### src/rtl/vga_axil_pkg.sv
// Shared widths, types and helpers for the VGA AXI4-Lite front end.
package vga_axil_pkg;

    localparam int AXIL_ADDR_WIDTH   = 32;
    localparam int AXIL_DATA_WIDTH   = 32;
    localparam int AXIL_WIDTH_OFFSET = 2;
    localparam int NATIVE_ADDR_WIDTH = AXIL_ADDR_WIDTH - AXIL_WIDTH_OFFSET;

    typedef logic [AXIL_ADDR_WIDTH-1:0]   axil_addr_t;
    typedef logic [AXIL_DATA_WIDTH-1:0]   axil_data_t;
    typedef logic [NATIVE_ADDR_WIDTH-1:0] native_addr_t;

    typedef enum logic [1:0] {
        OKAY   = 2'b00,
        EXOKAY = 2'b01,
        SLVERR = 2'b10,
        DECERR = 2'b11
    } axil_resp_e;

    typedef enum logic [1:0] {
        W_IDLE,
        W_STROBE,
        W_RESP
    } wr_state_e;

    typedef enum logic [1:0] {
        R_IDLE,
        R_STROBE,
        R_WAIT,
        R_RESP
    } rd_state_e;

    // Byte address to native word address; the in-word byte offset is dropped.
    function automatic native_addr_t axil2native_addr(input axil_addr_t addr);
        return native_addr_t'(addr >> AXIL_WIDTH_OFFSET);
    endfunction

endpackage

### src/rtl/vga_axil_if.sv
// AXI4-Lite bus between the system interconnect (master) and the VGA front end (slave).
interface vga_axil_if;
    import vga_axil_pkg::*;

    axil_addr_t awaddr;
    logic       awvalid;
    logic       awready;
    axil_data_t wdata;
    logic [3:0] wstrb;
    logic       wvalid;
    logic       wready;
    logic [1:0] bresp;
    logic       bvalid;
    logic       bready;
    axil_addr_t araddr;
    logic       arvalid;
    logic       arready;
    axil_data_t rdata;
    logic [1:0] rresp;
    logic       rvalid;
    logic       rready;

    modport master (
        output awaddr, awvalid, wdata, wstrb, wvalid, bready, araddr, arvalid, rready,
        input  awready, wready, bresp, bvalid, arready, rdata, rresp, rvalid
    );

    modport slave (
        input  awaddr, awvalid, wdata, wstrb, wvalid, bready, araddr, arvalid, rready,
        output awready, wready, bresp, bvalid, arready, rdata, rresp, rvalid
    );

endinterface

### src/rtl/vga_native_if.sv
// Native strobe bus from the AXI-Lite front end (master) to the VGA register file (slave).
interface vga_native_if;
    import vga_axil_pkg::*;

    logic         write_en;
    native_addr_t addr_write;
    axil_data_t   data2native;
    logic         read_en_sync;
    native_addr_t addr_read;
    axil_data_t   data2axil;

    modport master (
        output write_en, addr_write, data2native, read_en_sync, addr_read,
        input  data2axil
    );

    modport slave (
        input  write_en, addr_write, data2native, read_en_sync, addr_read,
        output data2axil
    );

endinterface

### src/rtl/vga_axil_wr_fsm.sv
// AXI-Lite write channels to a one-cycle native write strobe; strobe the cycle after both AW and W land,
// response the cycle after that. One write outstanding; AW/W ready stay low until B is accepted.
module vga_axil_wr_fsm
    import vga_axil_pkg::*;
(
    input  logic         clk,
    input  logic         arst_n,
    input  axil_addr_t   awaddr,
    input  logic         awvalid,
    output logic         awready,
    input  axil_data_t   wdata,
    input  logic         wvalid,
    output logic         wready,
    output logic [1:0]   bresp,
    output logic         bvalid,
    input  logic         bready,
    output logic         write_en,
    output native_addr_t addr_write,
    output axil_data_t   data2native
);

    wr_state_e    state_q, state_d;
    logic         aw_got_q, aw_got_d;
    logic         w_got_q, w_got_d;
    logic         awready_q, awready_d;
    logic         wready_q, wready_d;
    logic         bvalid_q, bvalid_d;
    logic         write_en_q, write_en_d;
    native_addr_t addr_q, addr_d;
    axil_data_t   data_q, data_d;

    logic aw_hs, w_hs, aw_done, w_done;

    assign aw_hs   = awvalid && awready_q;
    assign w_hs    = wvalid && wready_q;
    assign aw_done = aw_got_q || aw_hs;
    assign w_done  = w_got_q || w_hs;

    always_comb begin
        state_d    = state_q;
        aw_got_d   = aw_got_q;
        w_got_d    = w_got_q;
        awready_d  = 1'b0;
        wready_d   = 1'b0;
        bvalid_d   = bvalid_q;
        write_en_d = 1'b0;
        addr_d     = aw_hs ? axil2native_addr(awaddr) : addr_q;
        data_d     = w_hs ? wdata : data_q;
        case (state_q)
            W_IDLE: begin
                // Each channel is captured on its own; ready drops only for the one already held.
                if (aw_done && w_done) begin
                    aw_got_d   = 1'b0;
                    w_got_d    = 1'b0;
                    write_en_d = 1'b1;
                    state_d    = W_STROBE;
                end else begin
                    aw_got_d  = aw_done;
                    w_got_d   = w_done;
                    awready_d = !aw_done;
                    wready_d  = !w_done;
                end
            end
            W_STROBE: begin
                bvalid_d = 1'b1;
                state_d  = W_RESP;
            end
            W_RESP: begin
                if (bready) begin
                    bvalid_d  = 1'b0;
                    awready_d = 1'b1;
                    wready_d  = 1'b1;
                    state_d   = W_IDLE;
                end
            end
            default: state_d = W_IDLE;
        endcase
    end

    always_ff @(posedge clk or negedge arst_n) begin
        if (!arst_n) begin
            state_q    <= W_IDLE;
            aw_got_q   <= 1'b0;
            w_got_q    <= 1'b0;
            awready_q  <= 1'b0;
            wready_q   <= 1'b0;
            bvalid_q   <= 1'b0;
            write_en_q <= 1'b0;
            addr_q     <= '0;
            data_q     <= '0;
        end else begin
            state_q    <= state_d;
            aw_got_q   <= aw_got_d;
            w_got_q    <= w_got_d;
            awready_q  <= awready_d;
            wready_q   <= wready_d;
            bvalid_q   <= bvalid_d;
            write_en_q <= write_en_d;
            addr_q     <= addr_d;
            data_q     <= data_d;
        end
    end

    assign awready     = awready_q;
    assign wready      = wready_q;
    assign bvalid      = bvalid_q;
    assign bresp       = OKAY;
    assign write_en    = write_en_q;
    assign addr_write  = addr_q;
    assign data2native = data_q;

endmodule

### src/rtl/vga_axil_slave_fsm.sv
// AXI4-Lite slave front end for the VGA register space: write path in vga_axil_wr_fsm, read path here.
// Read: strobe, one cycle for native data, then R held until rready; one read outstanding.
module vga_axil_slave_fsm
    import vga_axil_pkg::*;
(
    input  logic         clk,
    input  logic         arst_n,
    vga_axil_if.slave    axil,
    vga_native_if.master native
);

    vga_axil_wr_fsm u_wr_fsm (
        .clk         (clk),
        .arst_n      (arst_n),
        .awaddr      (axil.awaddr),
        .awvalid     (axil.awvalid),
        .awready     (axil.awready),
        .wdata       (axil.wdata),
        .wvalid      (axil.wvalid),
        .wready      (axil.wready),
        .bresp       (axil.bresp),
        .bvalid      (axil.bvalid),
        .bready      (axil.bready),
        .write_en    (native.write_en),
        .addr_write  (native.addr_write),
        .data2native (native.data2native)
    );

    // Byte strobes are not supported by the register file; every write is a full word.
    logic unused_wstrb;
    assign unused_wstrb = ^axil.wstrb;

    rd_state_e    rd_state_q, rd_state_d;
    logic         arready_q, arready_d;
    logic         read_en_q, read_en_d;
    logic         rvalid_q, rvalid_d;
    native_addr_t addr_read_q, addr_read_d;
    axil_data_t   rdata_q, rdata_d;

    always_comb begin
        rd_state_d  = rd_state_q;
        arready_d   = 1'b0;
        read_en_d   = 1'b0;
        rvalid_d    = rvalid_q;
        addr_read_d = addr_read_q;
        rdata_d     = rdata_q;
        case (rd_state_q)
            R_IDLE: begin
                if (axil.arvalid && arready_q) begin
                    addr_read_d = axil2native_addr(axil.araddr);
                    read_en_d   = 1'b1;
                    rd_state_d  = R_STROBE;
                end else begin
                    arready_d = 1'b1;
                end
            end
            R_STROBE: rd_state_d = R_WAIT;
            R_WAIT: begin
                rdata_d    = native.data2axil;
                rvalid_d   = 1'b1;
                rd_state_d = R_RESP;
            end
            R_RESP: begin
                if (axil.rready) begin
                    rvalid_d   = 1'b0;
                    arready_d  = 1'b1;
                    rd_state_d = R_IDLE;
                end
            end
            default: rd_state_d = R_IDLE;
        endcase
    end

    always_ff @(posedge clk or negedge arst_n) begin
        if (!arst_n) begin
            rd_state_q  <= R_IDLE;
            arready_q   <= 1'b0;
            read_en_q   <= 1'b0;
            rvalid_q    <= 1'b0;
            addr_read_q <= '0;
            rdata_q     <= '0;
        end else begin
            rd_state_q  <= rd_state_d;
            arready_q   <= arready_d;
            read_en_q   <= read_en_d;
            rvalid_q    <= rvalid_d;
            addr_read_q <= addr_read_d;
            rdata_q     <= rdata_d;
        end
    end

    assign axil.arready        = arready_q;
    assign axil.rvalid         = rvalid_q;
    assign axil.rdata          = rdata_q;
    assign axil.rresp          = OKAY;
    assign native.read_en_sync = read_en_q;
    assign native.addr_read    = addr_read_q;

endmodule

### src/flat_wrapper.sv
// flat-port wrapper written by rule: the top's interface ports become plain ports
module vga_axil_slave_fsm_flat import vga_axil_pkg::*;
  (clk, arst_n, axil_awaddr, axil_awvalid, axil_wdata, axil_wstrb, axil_wvalid, axil_bready, axil_araddr, axil_arvalid, axil_rready, axil_awready, axil_wready, axil_bresp, axil_bvalid, axil_arready, axil_rdata, axil_rresp, axil_rvalid, native_write_en, native_addr_write, native_data2native, native_read_en_sync, native_addr_read, native_data2axil);
  vga_axil_if axil_i ();
  vga_native_if native_i ();
  input  logic clk;
  input  logic arst_n;
  input wire logic [$bits(axil_i.awaddr)-1:0] axil_awaddr;
  input wire logic [$bits(axil_i.awvalid)-1:0] axil_awvalid;
  input wire logic [$bits(axil_i.wdata)-1:0] axil_wdata;
  input wire logic [$bits(axil_i.wstrb)-1:0] axil_wstrb;
  input wire logic [$bits(axil_i.wvalid)-1:0] axil_wvalid;
  input wire logic [$bits(axil_i.bready)-1:0] axil_bready;
  input wire logic [$bits(axil_i.araddr)-1:0] axil_araddr;
  input wire logic [$bits(axil_i.arvalid)-1:0] axil_arvalid;
  input wire logic [$bits(axil_i.rready)-1:0] axil_rready;
  output wire logic [$bits(axil_i.awready)-1:0] axil_awready;
  output wire logic [$bits(axil_i.wready)-1:0] axil_wready;
  output wire logic [$bits(axil_i.bresp)-1:0] axil_bresp;
  output wire logic [$bits(axil_i.bvalid)-1:0] axil_bvalid;
  output wire logic [$bits(axil_i.arready)-1:0] axil_arready;
  output wire logic [$bits(axil_i.rdata)-1:0] axil_rdata;
  output wire logic [$bits(axil_i.rresp)-1:0] axil_rresp;
  output wire logic [$bits(axil_i.rvalid)-1:0] axil_rvalid;
  output wire logic [$bits(native_i.write_en)-1:0] native_write_en;
  output wire logic [$bits(native_i.addr_write)-1:0] native_addr_write;
  output wire logic [$bits(native_i.data2native)-1:0] native_data2native;
  output wire logic [$bits(native_i.read_en_sync)-1:0] native_read_en_sync;
  output wire logic [$bits(native_i.addr_read)-1:0] native_addr_read;
  input wire logic [$bits(native_i.data2axil)-1:0] native_data2axil;
  assign axil_i.awaddr = axil_awaddr;
  assign axil_i.awvalid = axil_awvalid;
  assign axil_i.wdata = axil_wdata;
  assign axil_i.wstrb = axil_wstrb;
  assign axil_i.wvalid = axil_wvalid;
  assign axil_i.bready = axil_bready;
  assign axil_i.araddr = axil_araddr;
  assign axil_i.arvalid = axil_arvalid;
  assign axil_i.rready = axil_rready;
  assign axil_awready = axil_i.awready;
  assign axil_wready = axil_i.wready;
  assign axil_bresp = axil_i.bresp;
  assign axil_bvalid = axil_i.bvalid;
  assign axil_arready = axil_i.arready;
  assign axil_rdata = axil_i.rdata;
  assign axil_rresp = axil_i.rresp;
  assign axil_rvalid = axil_i.rvalid;
  assign native_write_en = native_i.write_en;
  assign native_addr_write = native_i.addr_write;
  assign native_data2native = native_i.data2native;
  assign native_read_en_sync = native_i.read_en_sync;
  assign native_addr_read = native_i.addr_read;
  assign native_i.data2axil = native_data2axil;
  vga_axil_slave_fsm u_core (.clk(clk), .arst_n(arst_n), .axil(axil_i), .native(native_i));
endmodule
### config.mk
export PLATFORM = asap7
export DESIGN_NAME = vga_axil_slave_fsm_flat
export DESIGN_NICKNAME = d
export VERILOG_FILES = /design/src/rtl/vga_axil_pkg.sv /design/src/rtl/vga_axil_if.sv /design/src/rtl/vga_native_if.sv /design/src/rtl/vga_axil_wr_fsm.sv /design/src/rtl/vga_axil_slave_fsm.sv /design/src/flat_wrapper.sv
export SDC_FILE = /design/constraint.sdc
export NUM_CORES = 1
export LEC_CHECK = 0
export BUFFER_PORTS_ARGS = -buffer_cell BUFx4_ASAP7_75t_R
export CAP_MARGIN = 5
export CORE_MARGIN = 1
export CORE_UTILIZATION = 35
export CORNER = TC
export CTS_BUF_LIST = BUFx4_ASAP7_75t_R
export DETAILED_ROUTE_END_ITERATION = 8
export GPL_TIMING_DRIVEN = 1
export PLACE_DENSITY = 0.6
export SLEW_MARGIN = 40
export SYNTH_ARGS = -nofsm -noshare
export SYNTH_HDL_FRONTEND = slang
export SYNTH_SLANG_ARGS = --single-unit
### constraint.sdc
# times in ps, capacitances in fF
create_clock -name clk -period 170 [get_ports clk]
set_input_delay 34 -clock clk [delete_from_list [all_inputs] [get_ports clk]]
set_output_delay 34 -clock clk [all_outputs]
set_load 3 [all_outputs]
==> results of run 1 <==
## metal layers
metal,part of all wire (%),up-vias
M5,4.1,2
M3,47,595
M7,0,-
M6,0,0
M2,37,4362
M4,11,143
M1,-,3064
## worst max-delay path, stage by stage (launching register included)
cell                     delay, ps
DFFASRHQNx1_ASAP7_75t_R         68
INVx2_ASAP7_75t_R               17
BUFx6f_ASAP7_75t_R              21
BUFx6f_ASAP7_75t_R              18
## power by group
part	internal, mW	switching [mW]	total (mW)
registers	1.54	0.210	1.75
logic	2.13	1.65	3.79
clock network	0.229	0.386	0.615
total	3.91	2.25	6.16
## synth_stat cells
| master | number |
|---|---|
| TIELOx1_ASAP7_75t_R | 1 |
| INVx4_ASAP7_75t_R | 1 |
| BUFx3_ASAP7_75t_R | 1 |
| DFFASRHQNx1_ASAP7_75t_R | 137 |
| AO21x2_ASAP7_75t_R | 29 |
| AND2x4_ASAP7_75t_R | 1 |
| OR3x1_ASAP7_75t_R | 2 |
| AO21x1_ASAP7_75t_R | 100 |
| OA211x2_ASAP7_75t_R | 2 |
| BUFx6f_ASAP7_75t_R | 4 |
| BUFx2_ASAP7_75t_R | 41 |
| OA22x2_ASAP7_75t_R | 1 |
| AOI211x1_ASAP7_75t_R | 2 |
| INVx1_ASAP7_75t_R | 137 |
| AND2x2_ASAP7_75t_R | 2 |
| NAND2x1_ASAP7_75t_R | 6 |
| AND4x1_ASAP7_75t_R | 30 |
| OR4x2_ASAP7_75t_R | 1 |
| OA21x2_ASAP7_75t_R | 6 |
| INVx2_ASAP7_75t_R | 2 |
| TIEHIx1_ASAP7_75t_R | 1 |
| AOI22x1_ASAP7_75t_R | 2 |
| AND3x1_ASAP7_75t_R | 93 |
| NOR2x1_ASAP7_75t_R | 1 |
| OAI21x1_ASAP7_75t_R | 2 |
## layout by cell type, fill, tap and decap left out, types with 6 or more instances in the layout
| cell | synthesis | final |
|---|---|---|
| BUFx3_ASAP7_75t_R | 1 | 77 |
| INVx2_ASAP7_75t_R | 2 | 91 |
| AND3x1_ASAP7_75t_R | 93 | 92 |
| TIEHIx1_ASAP7_75t_R | 1 | 137 |
| BUFx4_ASAP7_75t_R | 0 | 148 |
| AO21x1_ASAP7_75t_R | 100 | 100 |
| AND4x1_ASAP7_75t_R | 30 | 30 |
| BUFx2_ASAP7_75t_R | 41 | 133 |
| AO21x2_ASAP7_75t_R | 29 | 29 |
| BUFx6f_ASAP7_75t_R | 4 | 171 |
| INVx1_ASAP7_75t_R | 137 | 49 |
| OA21x2_ASAP7_75t_R | 6 | 6 |
| DFFASRHQNx1_ASAP7_75t_R | 137 | 137 |
## path summary, 6_finish.rpt
path,cells after the start,slack (ps),endpoint
min in group asynchronous,4,14,u_core.native.addr_read[25]
max in group asynchronous,4,113,u_core.u_wr_fsm.state_q[0]
setup reg to reg,5,-43,u_core.native.addr_read[3]
setup / recovery,3,-64,axil_awready
hold reg to reg,1,62,u_core.u_wr_fsm.aw_got_q
hold / removal,3,5,u_core.u_wr_fsm.aw_got_q
## layout make-up
| type | count | area [µm²] | area share (%) |
|---|---|---|---|
| timing repair buffer | 518 | 56.0 | 36.2 |
| sequential | 137 | 51.9 | 33.5 |
| clock inverter | 13 | 1.60 | 1.04 |
| multi-input combinational | 280 | 26.4 | 17.0 |
| tap | 116 | 3.38 | 2.18 |
| tie | 141 | 6.17 | 3.98 |
| inverter | 140 | 7.49 | 4.84 |
| clock buffer | 18 | 1.84 | 1.19 |
## cell families (layout without fill, tap and decap cells)
kind of cell    Yosys count  after routing
buf+inv                 186            689
compound gates          144            144
flops                   137            137
simple gates            136            136
other cells               2            141
## repair_timing
item,4_1_cts,5_1_grt
hold endpoints to repair,143,3
setup endpoints to repair,263,263
hold buffers,130,3
cloned,8,8
pin swaps,3,87
resized for setup,314,99
setup buffers,42,31
## state kept, by name (all words and copies together) (netlist names), 2 cells and up
signal / count
u_core.axil.rdata: 32
u_core.u_wr_fsm.data2native: 32
u_core.native.addr_read: 30
u_core.u_wr_fsm.addr_write: 30
u_core.rd_state_q: 2
u_core.u_wr_fsm.state_q: 2
## stage by stage
stage / instance area (µm²) / TNS [ps]
global route: 155 / -10671
detailed placement: 125 / -2146
finish: 155 / -8523
CTS: 149 / -8474
global placement: 125 / -2040
floorplan: 94.8 / -1617
==> results.txt, run 1 <==
----------------------------------------------------
[Outcome]
  Outcome ... complete, but fails checks
  Violations in the final reports ... negative setup slack

[Yosys]
  Area leader, netlist ... DFFASRHQNx1_ASAP7_75t_R
  Cell variety after synth ... 25
  Mean post-synth cell area ... 0.145 µm²
  Share of synthesized cell area in and, or, nand and nor gates ... 14.1%
  Register area share after synthesis ... 59.1%
  Synth warn ... 1
  Register bit count reported by yosys ... 137
  Combinational family with the most area after synthesis ... compound AO/OA/AOI/OAI gates
  Area share of the largest cell type after synthesis ... 59.1%
  Top cells by area in the synthesized netlist ... DFFASRHQNx1_ASAP7_75t_R (59%), AO21x1_ASAP7_75t_R (10%), AND3x1_ASAP7_75t_R (9.3%)
  Fraction of synthesized cell area in xor and xnor cells ... 0%
  Mapped Area ... 87.9 µm²
  Synthesized instance count ... 605
  Compound-gate portion of the synthesized area ... roughly 15%
  Adder and majority gate portion of the synthesized area ... 0%

[Clock network]
  Skew-Pair Late Insertion Delay ... 77 ps
  Num CTS Buffers ... 17
  Clock slew at the register clock pins of the worst setup and hold paths ... 24 ps
  CTS tree ... built
  Clk root buf ... BUFx4_ASAP7_75t_R
  CTS Sinks ... 137
  Deepest clock path buffer count ... 2
  CTS H-tree lvls ... 4

[Global route]
  Residual overflow from global routing ... 0
  Global-route wire length before repair ... 3910 µm
  Global routing M4 resource utilization ... 4.44%
  GRT Util Overall ... approximately a tenth
  Pin count of the biggest net entering global routing ... 34
  Global-route layer with the greatest usage ... M2
  Number of global-route vias before repair ... 7596
  Fraction of M2 tracks used by global routing ... 21.6%
  GRT M3 Usage ... 18.3%

[Hold path]
  Path type of the worst min-delay path ... primary input to register
  Source of the worst hold timing path ... axil_wvalid

[Power and ir drop]
  Leakage ... between 100 and 150 nW
  Pwr/cell area ... 39800 nW/µm²
  Peak supply drop ... 0.0171 V
  Overall power ... 6.16 mW

[Timing]
  Worst setup skew after layout ... 7.83 ps
  FMAX ... 4.27 GHz
  WHS ... approximately 4.8 ps
  Final setup margin ... -64.1 ps
  Setup violation total in the final timing report ... between 200 and 300
  Final cycle utilization of the critical path ... 138%
  Worst Max-Slew Pin Slew ... 74.4 ps
  Hold violation total from the final report ... 0
  Unrepaired setup endpoints after global routing ... yes
  Final-report max-slew violation count ... 0
  Headroom to the max-slew limit ... about 77%
  Final worst path period need ... 234 ps

[Finish]
  Area delta synth->final ... 76.2%
  Fraction of layout instances using a drive strength above 1 ... 55.1%
  Final std cells w/o fill ... about 1.4k
  N_diodes ... 0
  Filler cell count in the final layout ... 1278
  Core utilization of the finished layout ... a little over three fifths
  Post-layout net count ... about 1.4k

[Worst setup path]
  Crit. Startpoint ... u_core.u_wr_fsm.awready
  Max FO, Critical Path ... 2
  Required @ worst endpoint ... 136 ps
  Data arrival, critical path ... 200 ps
  Origin of the critical flop-to-flop path ... u_core.rd_state_q[0]
  Crit end category ... output port
  Crit start category ... register
  Path type of the worst setup path ... register to output port

[Drt]
  First-pass iteration count of the detailed router ... 3
  Count of vias placed by the detailed router ... 8166
  Final antenna-violating net count ... 0
  Total routed wirelength ... 2590 µm
  Wire length on M2 ... 964 µm
  Wire length on M3 ... 1220 µm
  Avg WL per Cell ... 1.90 µm
  Number of violations reported at the end of detailed-routing iteration 0 ... 116
  Routed length on M4 ... 297 µm
  Mean number of vias per cell ... 5.99
  Final routed DRC violation total ... 0

[Floorplan]
  Floorplan core area ... 247 µm²
  Die Ht ... 17.8 µm
  Rows ... 58
  Die Footprint ... 318 µm²
  Count of pins on the block boundary ... ~270
  Die W ... roughly 18 µm
  Starting density of the core ... 35.6%

[Place]
  I/O Buffers ... between 200 and 300
  HPWL Detailed ... 1660 µm
  Post-place setup slack ... -30.0 ps
  Final GP Congestion ... 0.538
  Placed Cells ... around 1.1k

[Flow run]
  Maxcap violations ... 0

----------------------------------------------------
Power figures use the tool's default switching activity.
==> inputs of run 2 (changes only) <==
--- a/config.mk
+++ b/config.mk
@@ -5,15 +5,15 @@
 export SDC_FILE = /design/constraint.sdc
 export NUM_CORES = 1
 export LEC_CHECK = 0
-export BUFFER_PORTS_ARGS = -buffer_cell BUFx4_ASAP7_75t_R
 export CAP_MARGIN = 5
 export CORE_MARGIN = 1
 export CORE_UTILIZATION = 35
 export CORNER = TC
 export CTS_BUF_LIST = BUFx4_ASAP7_75t_R
 export DETAILED_ROUTE_END_ITERATION = 8
+export DONT_BUFFER_PORTS = 1
 export GPL_TIMING_DRIVEN = 1
-export PLACE_DENSITY = 0.6
+export PLACE_DENSITY = 0.63
 export SLEW_MARGIN = 40
 export SYNTH_ARGS = -nofsm -noshare
 export SYNTH_HDL_FRONTEND = slang
==> run 2 against run 1 <==
Against the previous run:
- critical endpoint unchanged
- clock power rose by 1%
- the run still ends with negative setup slack unresolved
- first-iteration DRC count increased by 76%
- register-to-register slack got worse by 6 ps
- sequential cell count is the same
- via count fell by 3.1%
- critical path type unchanged
- cell area fell by 14%
==> results.txt, run 2 (synthesis results as in run 1) <==
----------------------------------------------------
[Drt]
  Total routed wirelength ... 2630 µm (+1.4%)
  First-pass iteration count of the detailed router ... 4 (+1)
  Final antenna-violating net count ... 0 (unchanged)
  Number of violations reported at the end of detailed-routing iteration 0 ... 204 (+76%)
  Final routed DRC violation total ... 0 (unchanged)
  Routed length on M4 ... 387 µm (+30%)
  Wire length on M3 ... 1260 µm (+2.9%)
  Avg WL per Cell ... 2.14 µm (+13%)
  Count of vias placed by the detailed router ... 7913 (-3.1%)
  Mean number of vias per cell ... 6.45 (+7.7%)
  Wire length on M2 ... 845 µm (-12%)

[Clock network]
  CTS Sinks ... 137 (unchanged)
  Num CTS Buffers ... 17 (unchanged)
  Clk root buf ... BUFx4_ASAP7_75t_R
  Deepest clock path buffer count ... 2 (unchanged)
  CTS tree ... built
  Clock slew at the register clock pins of the worst setup and hold paths ... 28 ps (+4 ps)
  CTS H-tree lvls ... 4 (unchanged)
  Skew-Pair Late Insertion Delay ... 75 ps (-2 ps)

[Power and ir drop]
  Leakage ... 97.5 nW (-26%)
  Pwr/cell area ... 37600 nW/µm² (-5.4%)
  Peak supply drop ... 0.0134 V (-21%)

[Worst setup path]
  Largest stage delay on the critical path ... 69 ps (about the same)
  Data arrival, critical path ... 195 ps (-5 ps)
  Crit start category ... register
  Crit end category ... output port
  Cell mode on critical path ... BUFx6f_ASAP7_75t_R
  Required @ worst endpoint ... 136 ps (about the same)
  Path type of the worst setup path ... register to output port
  Worst reg-to-reg setup slack ... -49 ps (-6 ps)
  CP bufs+invs ... 3 (unchanged)
  Master of the slowest instance on the critical path ... DFFASRHQNx1_ASAP7_75t_R
  Family of cells with the greatest summed delay on the critical path ... flip-flops
  Max FO, Critical Path ... 2 (unchanged)
  List of cells traversed by the critical path ... INVx2, BUFx6f, BUFx6f

[Finish]
  Area used by multi-input combinational logic ... 26.7 µm² (+1.2%)
  Fraction of layout instances using a drive strength above 1 ... 53.4% (-1.7 points)
  Post-layout net count ... 1236 (-10%)
  Commonest cells after routing, fill and taps aside ... BUFx2_ASAP7_75t_R (293), DFFASRHQNx1_ASAP7_75t_R (137), TIEHIx1_ASAP7_75t_R (137), INVx2_ASAP7_75t_R (132), AO21x1_ASAP7_75t_R (100)
  Area taken by flip-flops and latches ... 51.9 µm² (unchanged)
  N_diodes ... 0 (unchanged)
  Filler cell count in the final layout ... 1114 (-13%)
  Core utilization of the finished layout ... 53.6% (-9.1 points)
  Area delta synth->final ... 50.7%
  Most common cell after layout, fill and taps aside ... BUFx2_ASAP7_75t_R

[Timing]
  Headroom to the max-slew limit ... 53.5% (-23 points)
  Worst Max-Slew Pin Slew ... 149 ps (+74.4 ps)
  Unrepaired setup endpoints after global routing ... yes
  FMAX ... 4.37 GHz (+2.2%)
  Final cycle utilization of the critical path ... 135% (-3.0 points)
  Setup violation total in the final timing report ... 263 (unchanged)
  Hold violation total from the final report ... 0 (unchanged)
  Final worst path period need ... 229 ps (-5.06 ps)
  Final setup margin ... -59.0 ps (+5.06 ps)
  Final-report max-slew violation count ... 0 (unchanged)
  Worst setup skew after layout ... 5.60 ps (-2.23 ps)

[Place]
  I/O Buffers ... 0 (-100%)
  Final GP Congestion ... 0.539 (+0.11%)
  HPWL Detailed ... 1430 µm (-14%)
  Post-place setup slack ... -34.6 ps (-4.65 ps)

[Floorplan]
  Die Footprint ... 318 µm² (unchanged)
  Die Ht ... 17.8 µm (unchanged)
  Starting density of the core ... 35.6% (unchanged)
  Rows ... 58 (unchanged)
  Die W ... 17.8 µm (unchanged)
  Count of pins on the block boundary ... 274 (unchanged)
  Floorplan core area ... 247 µm² (unchanged)

[Hold path]
  Path type of the worst min-delay path ... primary input to register

[Global route]
  Global-route wire length before repair ... 3690 µm (-5.6%)
  Residual overflow from global routing ... 0 (unchanged)
  Pin count of the biggest net entering global routing ... 136 (+300%)
  GRT Util Overall ... 9.04% (-0.46 points)
  Number of global-route vias before repair ... 6881 (-9.4%)

[Flow run]
  Maxcap violations ... 0 (unchanged)

[Outcome]
  Outcome ... complete, but fails checks
  Violations in the final reports ... negative setup slack

----------------------------------------------------
[run 2: cell count changes in the layout (fill, tap and decap cells not counted), sizes merged]
cell / previous run / this run
AND2: 3 / 5
BUF: 536 / 396
CKINVDC: 2 / 1
INV: 151 / 153
[run 2: path summary, 6_finish.rpt]
check / start / endpoint / depth (start not counted)
max: u_core.u_wr_fsm.awready / axil_awready / 3
min: axil_awaddr[17] / u_core.u_wr_fsm.addr_write[15] / 4
max reg2reg: u_core.u_wr_fsm.awready / u_core.u_wr_fsm.addr_write[1] / 6
min reg2reg: u_core.u_wr_fsm.aw_got_q / u_core.u_wr_fsm.aw_got_q / 1
max in group asynchronous: arst_n / u_core.axil.rdata[26] / 5
min in group asynchronous: arst_n / u_core.native.addr_read[17] / 5
[run 2: cell type report]
cell class                      instances  share of cell area [%]
Sequential cell                       137                    39.2
Clock inverter                         14                    1.07
Multi-Input combinational cell        282                    20.1
Tap cell                              116                    2.55
Tie cell                              141                    4.66
Clock buffer                           18                    1.39
Timing Repair Buffer                  378                    24.9
Inverter                              140                    6.12
[run 2: layer usage]
metal	GRT usage (%)	vias to the layer above	share of wire, %
M6	0	0	0
M2	19.8	4171	32
M4	4.58	160	15
M1	-	2791	-
M3	17.6	789	48
M7	0	-	0
M5	2.68	2	5.1
[run 2: report_power, final]
group / switching [mW] / internal (mW) / leakage (nW)
Clock: 0.393 / 0.228 / 3.54
Sequential: 0.250 / 1.54 / 23.1
Combinational: 1.43 / 1.13 / 70.9
[run 2: timing repair]
item,4_1_cts,5_1_grt
pin swaps,20,7
gates cloned,18,3
setup buffers,22,8
endpoints found under the setup margin,263,267
hold buffers,185,108
hold endpoints to repair,273,120
[run 2: per-stage QoR]
step	TNS [ps]	std cells	hold WS, ps	total power, mW	area (µm²)
global placement	-2646	851	16.9	3.70	97.9
floorplan	-1617	744	12.8	3.44	94.8
global route	-10652	1226	-0.407	5.14	132
CTS	-8549	1107	-13.7	4.83	122
finish	-8455	1226	5.92	4.98	132
detailed placement	-2866	851	16.7	3.71	97.9
[run 2: worst register-to-register path, stage delays in order, from the launching register on]
cell	delay, ps
DFFASRHQNx1_ASAP7_75t_R	67
INVx2_ASAP7_75t_R	14
BUFx3_ASAP7_75t_R	22
BUFx6f_ASAP7_75t_R	20
NAND2x2_ASAP7_75t_R	25
BUFx6f_ASAP7_75t_R	30
AO21x1_ASAP7_75t_R	23
==> inputs of run 3 (changes only) <==
--- a/config.mk
+++ b/config.mk
@@ -5,15 +5,15 @@
 export SDC_FILE = /design/constraint.sdc
 export NUM_CORES = 1
 export LEC_CHECK = 0
-export CAP_MARGIN = 5
+export CAP_MARGIN = 20
 export CORE_MARGIN = 1
-export CORE_UTILIZATION = 35
+export CORE_UTILIZATION = 48
 export CORNER = TC
 export CTS_BUF_LIST = BUFx4_ASAP7_75t_R
 export DETAILED_ROUTE_END_ITERATION = 8
 export DONT_BUFFER_PORTS = 1
 export GPL_TIMING_DRIVEN = 1
-export PLACE_DENSITY = 0.63
+export PLACE_DENSITY = 0.68
 export SLEW_MARGIN = 40
 export SYNTH_ARGS = -nofsm -noshare
 export SYNTH_HDL_FRONTEND = slang
==> run 3 against run 2 <==
Against the previous run:
- the flow still finishes with violations (negative setup slack)
- setup slack got worse by 1.3 ps
- worst hold slack got worse by 1.3 ps
- via count fell by 0.39%
- die area fell by 24%
- global-route usage rose by 2.6 points
- cell count fell by 5.0%
- non-clock buffer count is 42 lower
- clock skew down 1.1 ps
- critical path type unchanged
- largest power group unchanged
==> results.txt, run 3 (synthesis results as in run 1) <==
----------------------------------------------------
[Floorplan]
  Die Ht ... 15.5 µm (-13%)
  Die W ... 15.5 µm (-13%)
  Starting density of the core ... 49.2% (+14 points)
  Floorplan core area ... 179 µm² (-28%)
  Die Footprint ... 241 µm² (-24%)
  Count of pins on the block boundary ... 274 (unchanged)
  Rows ... 49 (-16%)

[Power and ir drop]
  Peak supply drop ... 0.0109 V (-19%)
  Leakage ... 92.9 nW (-4.8%)
  Pwr/cell area ... 38300 nW/µm² (+1.8%)
  Overall power ... 4.91 mW (-1.5%)

[Drt]
  Number of violations reported at the end of detailed-routing iteration 0 ... 183 (-10%)
  Wire length on M3 ... 1260 µm (-0.24%)
  Avg WL per Cell ... 2.19 µm (+2.3%)
  Final antenna-violating net count ... 0 (unchanged)
  Wire length on M2 ... 713 µm (-16%)
  Total routed wirelength ... 2560 µm (-2.8%)
  Final routed DRC violation total ... 0 (unchanged)
  Mean number of vias per cell ... 6.77 (+4.8%)
  Routed length on M4 ... 410 µm (+5.9%)
  First-pass iteration count of the detailed router ... 4 (unchanged)
  Count of vias placed by the detailed router ... 7882 (-0.39%)

[Timing]
  Unrepaired setup endpoints after global routing ... yes
  Worst Max-Slew Pin Slew ... 134 ps (-15.1 ps)
  Headroom to the max-slew limit ... 58.2% (+4.7 points)
  Final worst path period need ... 230 ps (+1.28 ps)
  Setup violation total in the final timing report ... 263 (unchanged)
  FMAX ... 4.34 GHz (-0.56%)
  Setup_tns ... -7432 ps (+1023 ps)
  Hold violation total from the final report ... 0 (unchanged)
  Final cycle utilization of the critical path ... 135% (+0.75 points)
  Final-report max-slew violation count ... 0 (unchanged)
  Final setup margin ... -60.3 ps (-1.28 ps)
  Worst setup skew after layout ... 4.53 ps (-1.07 ps)

[Place]
  I/O Buffers ... 0 (unchanged)
  Placed Cells ... 829 (-2.6%)
  Post-place setup slack ... -36.0 ps (-1.38 ps)
  HPWL Detailed ... 1400 µm (-1.6%)
  Final GP Congestion ... 0.560 (+4.0%)

[Global route]
  Number of global-route vias before repair ... 7030 (+2.2%)
  Global-route wire length before repair ... 3630 µm (-1.7%)
  Residual overflow from global routing ... 0 (unchanged)
  Pin count of the biggest net entering global routing ... 138 (+1.5%)
  GRT Util Overall ... 11.7% (+2.6 points)

[Outcome]
  Outcome ... complete, but fails checks
  Violations in the final reports ... negative setup slack

[Clock network]
  CTS Sinks ... 137 (unchanged)
  Clk root buf ... BUFx4_ASAP7_75t_R
  CTS tree ... built
  Num CTS Buffers ... 17 (unchanged)
  Clock slew at the register clock pins of the worst setup and hold paths ... 24 ps (-4 ps)
  Skew-Pair Late Insertion Delay ... 73 ps (-2 ps)
  Deepest clock path buffer count ... 2 (unchanged)
  CTS H-tree lvls ... 4 (unchanged)

[Worst setup path]
  Crit start category ... register
  Crit end category ... output port
  Worst reg-to-reg setup slack ... -48 ps (+2 ps)
  Data arrival, critical path ... 196 ps (about the same)
  Path type of the worst setup path ... register to output port
  Max FO, Critical Path ... 2 (unchanged)
  Required @ worst endpoint ... 136 ps (about the same)

[Finish]
  Core utilization of the finished layout ... 71.8% (+18 points)
  Fraction of layout instances using a drive strength above 1 ... 51.4% (-2.1 points)
  Commonest cells after routing, fill and taps aside ... BUFx2_ASAP7_75t_R (264), DFFASRHQNx1_ASAP7_75t_R (137), TIEHIx1_ASAP7_75t_R (137), INVx2_ASAP7_75t_R (131), AO21x1_ASAP7_75t_R (100)
  N_diodes ... 0 (unchanged)
  Final std cells w/o fill ... 1165 (-5.0%)
  Area delta synth->final ... 45.8%
  Filler cell count in the final layout ... 752 (-32%)
  Post-layout net count ... 1194 (-3.4%)
  Most common cell after layout, fill and taps aside ... BUFx2_ASAP7_75t_R

[Hold path]
  Path type of the worst min-delay path ... primary input to register

[Flow run]
  Maxcap violations ... 0 (unchanged)

----------------------------------------------------
==> run 3: cell count changes in the layout (fill, tap and decap cells not counted), sizes merged <==
cell     before  now
INV         153  152
CKINVDC       1    0
BUF         396  355
==> run 3: per-stage QoR <==
step,hold slack [ps],instance area (µm²)
2_1_floorplan,12.8,94.8
3_3_place_gp,16.0,97.2
3_5_place_dp,15.9,97.2
4_1_cts,-11.5,121
5_1_grt,0.316,128
6_report,4.65,128
==> run 3: critical path, cell delays in order (launching register included) <==
cell,delay (ps)
DFFASRHQNx1_ASAP7_75t_R,71
INVx3_ASAP7_75t_R,16
BUFx6f_ASAP7_75t_R,19
BUFx6f_ASAP7_75t_R,16
==> run 3: path summary, 6_finish.rpt <==
kind | startpoint | cells past startpoint | to
setup / recovery | u_core.u_wr_fsm.wready | 3 | axil_wready
hold / removal | axil_rready | 4 | u_core.axil.rvalid
setup reg to reg | u_core.rd_state_q[0] | 5 | u_core.native.addr_read[28]
hold reg to reg | u_core.u_wr_fsm.aw_got_q | 1 | u_core.u_wr_fsm.aw_got_q
max in group asynchronous | arst_n | 6 | u_core.native.addr_read[27]
min in group asynchronous | arst_n | 4 | u_core.axil.rdata[17]
==> run 3: what timing repair did <==
action,4_1_cts,5_1_grt
hold buffers,180,85
pin swaps,6,55
endpoints found under the setup margin,260,267
cloned,20,0
hold endpoints to repair,273,127
setup buffers,18,6
==> run 3: area by class of cell <==
| class | count | area [µm²] | share of cell area [%] |
|---|---|---|---|
| tie | 141 | 6.17 | 4.81 |
| sequential | 137 | 51.9 | 40.5 |
| timing repair buffer | 336 | 29.5 | 23.0 |
| tap | 98 | 2.86 | 2.23 |
| clock buffer | 19 | 1.94 | 1.51 |
| multi-input combinational | 282 | 26.7 | 20.8 |
| clock inverter | 12 | 0.962 | 0.751 |
| inverter | 140 | 8.12 | 6.34 |
==> run 3: metal layers <==
| metal | part of all wire, % | global-route usage, % |
|---|---|---|
| M3 | 49 | 23.6 |
| M4 | 16 | 5.08 |
| M6 | 0 | 0 |
| M5 | 6.8 | 4.57 |
| M7 | 0 | 0 |
| M2 | 28 | 24.3 |
==> run 3: report_power, final <==
| part | switching, mW | total (mW) | internal [mW] | leakage (nW) |
|---|---|---|---|---|
| sequential | 0.250 | 1.80 | 1.55 | 23.1 |
| combinational | 1.44 | 2.52 | 1.08 | 66.4 |
| clock | 0.360 | 0.589 | 0.229 | 3.34 |
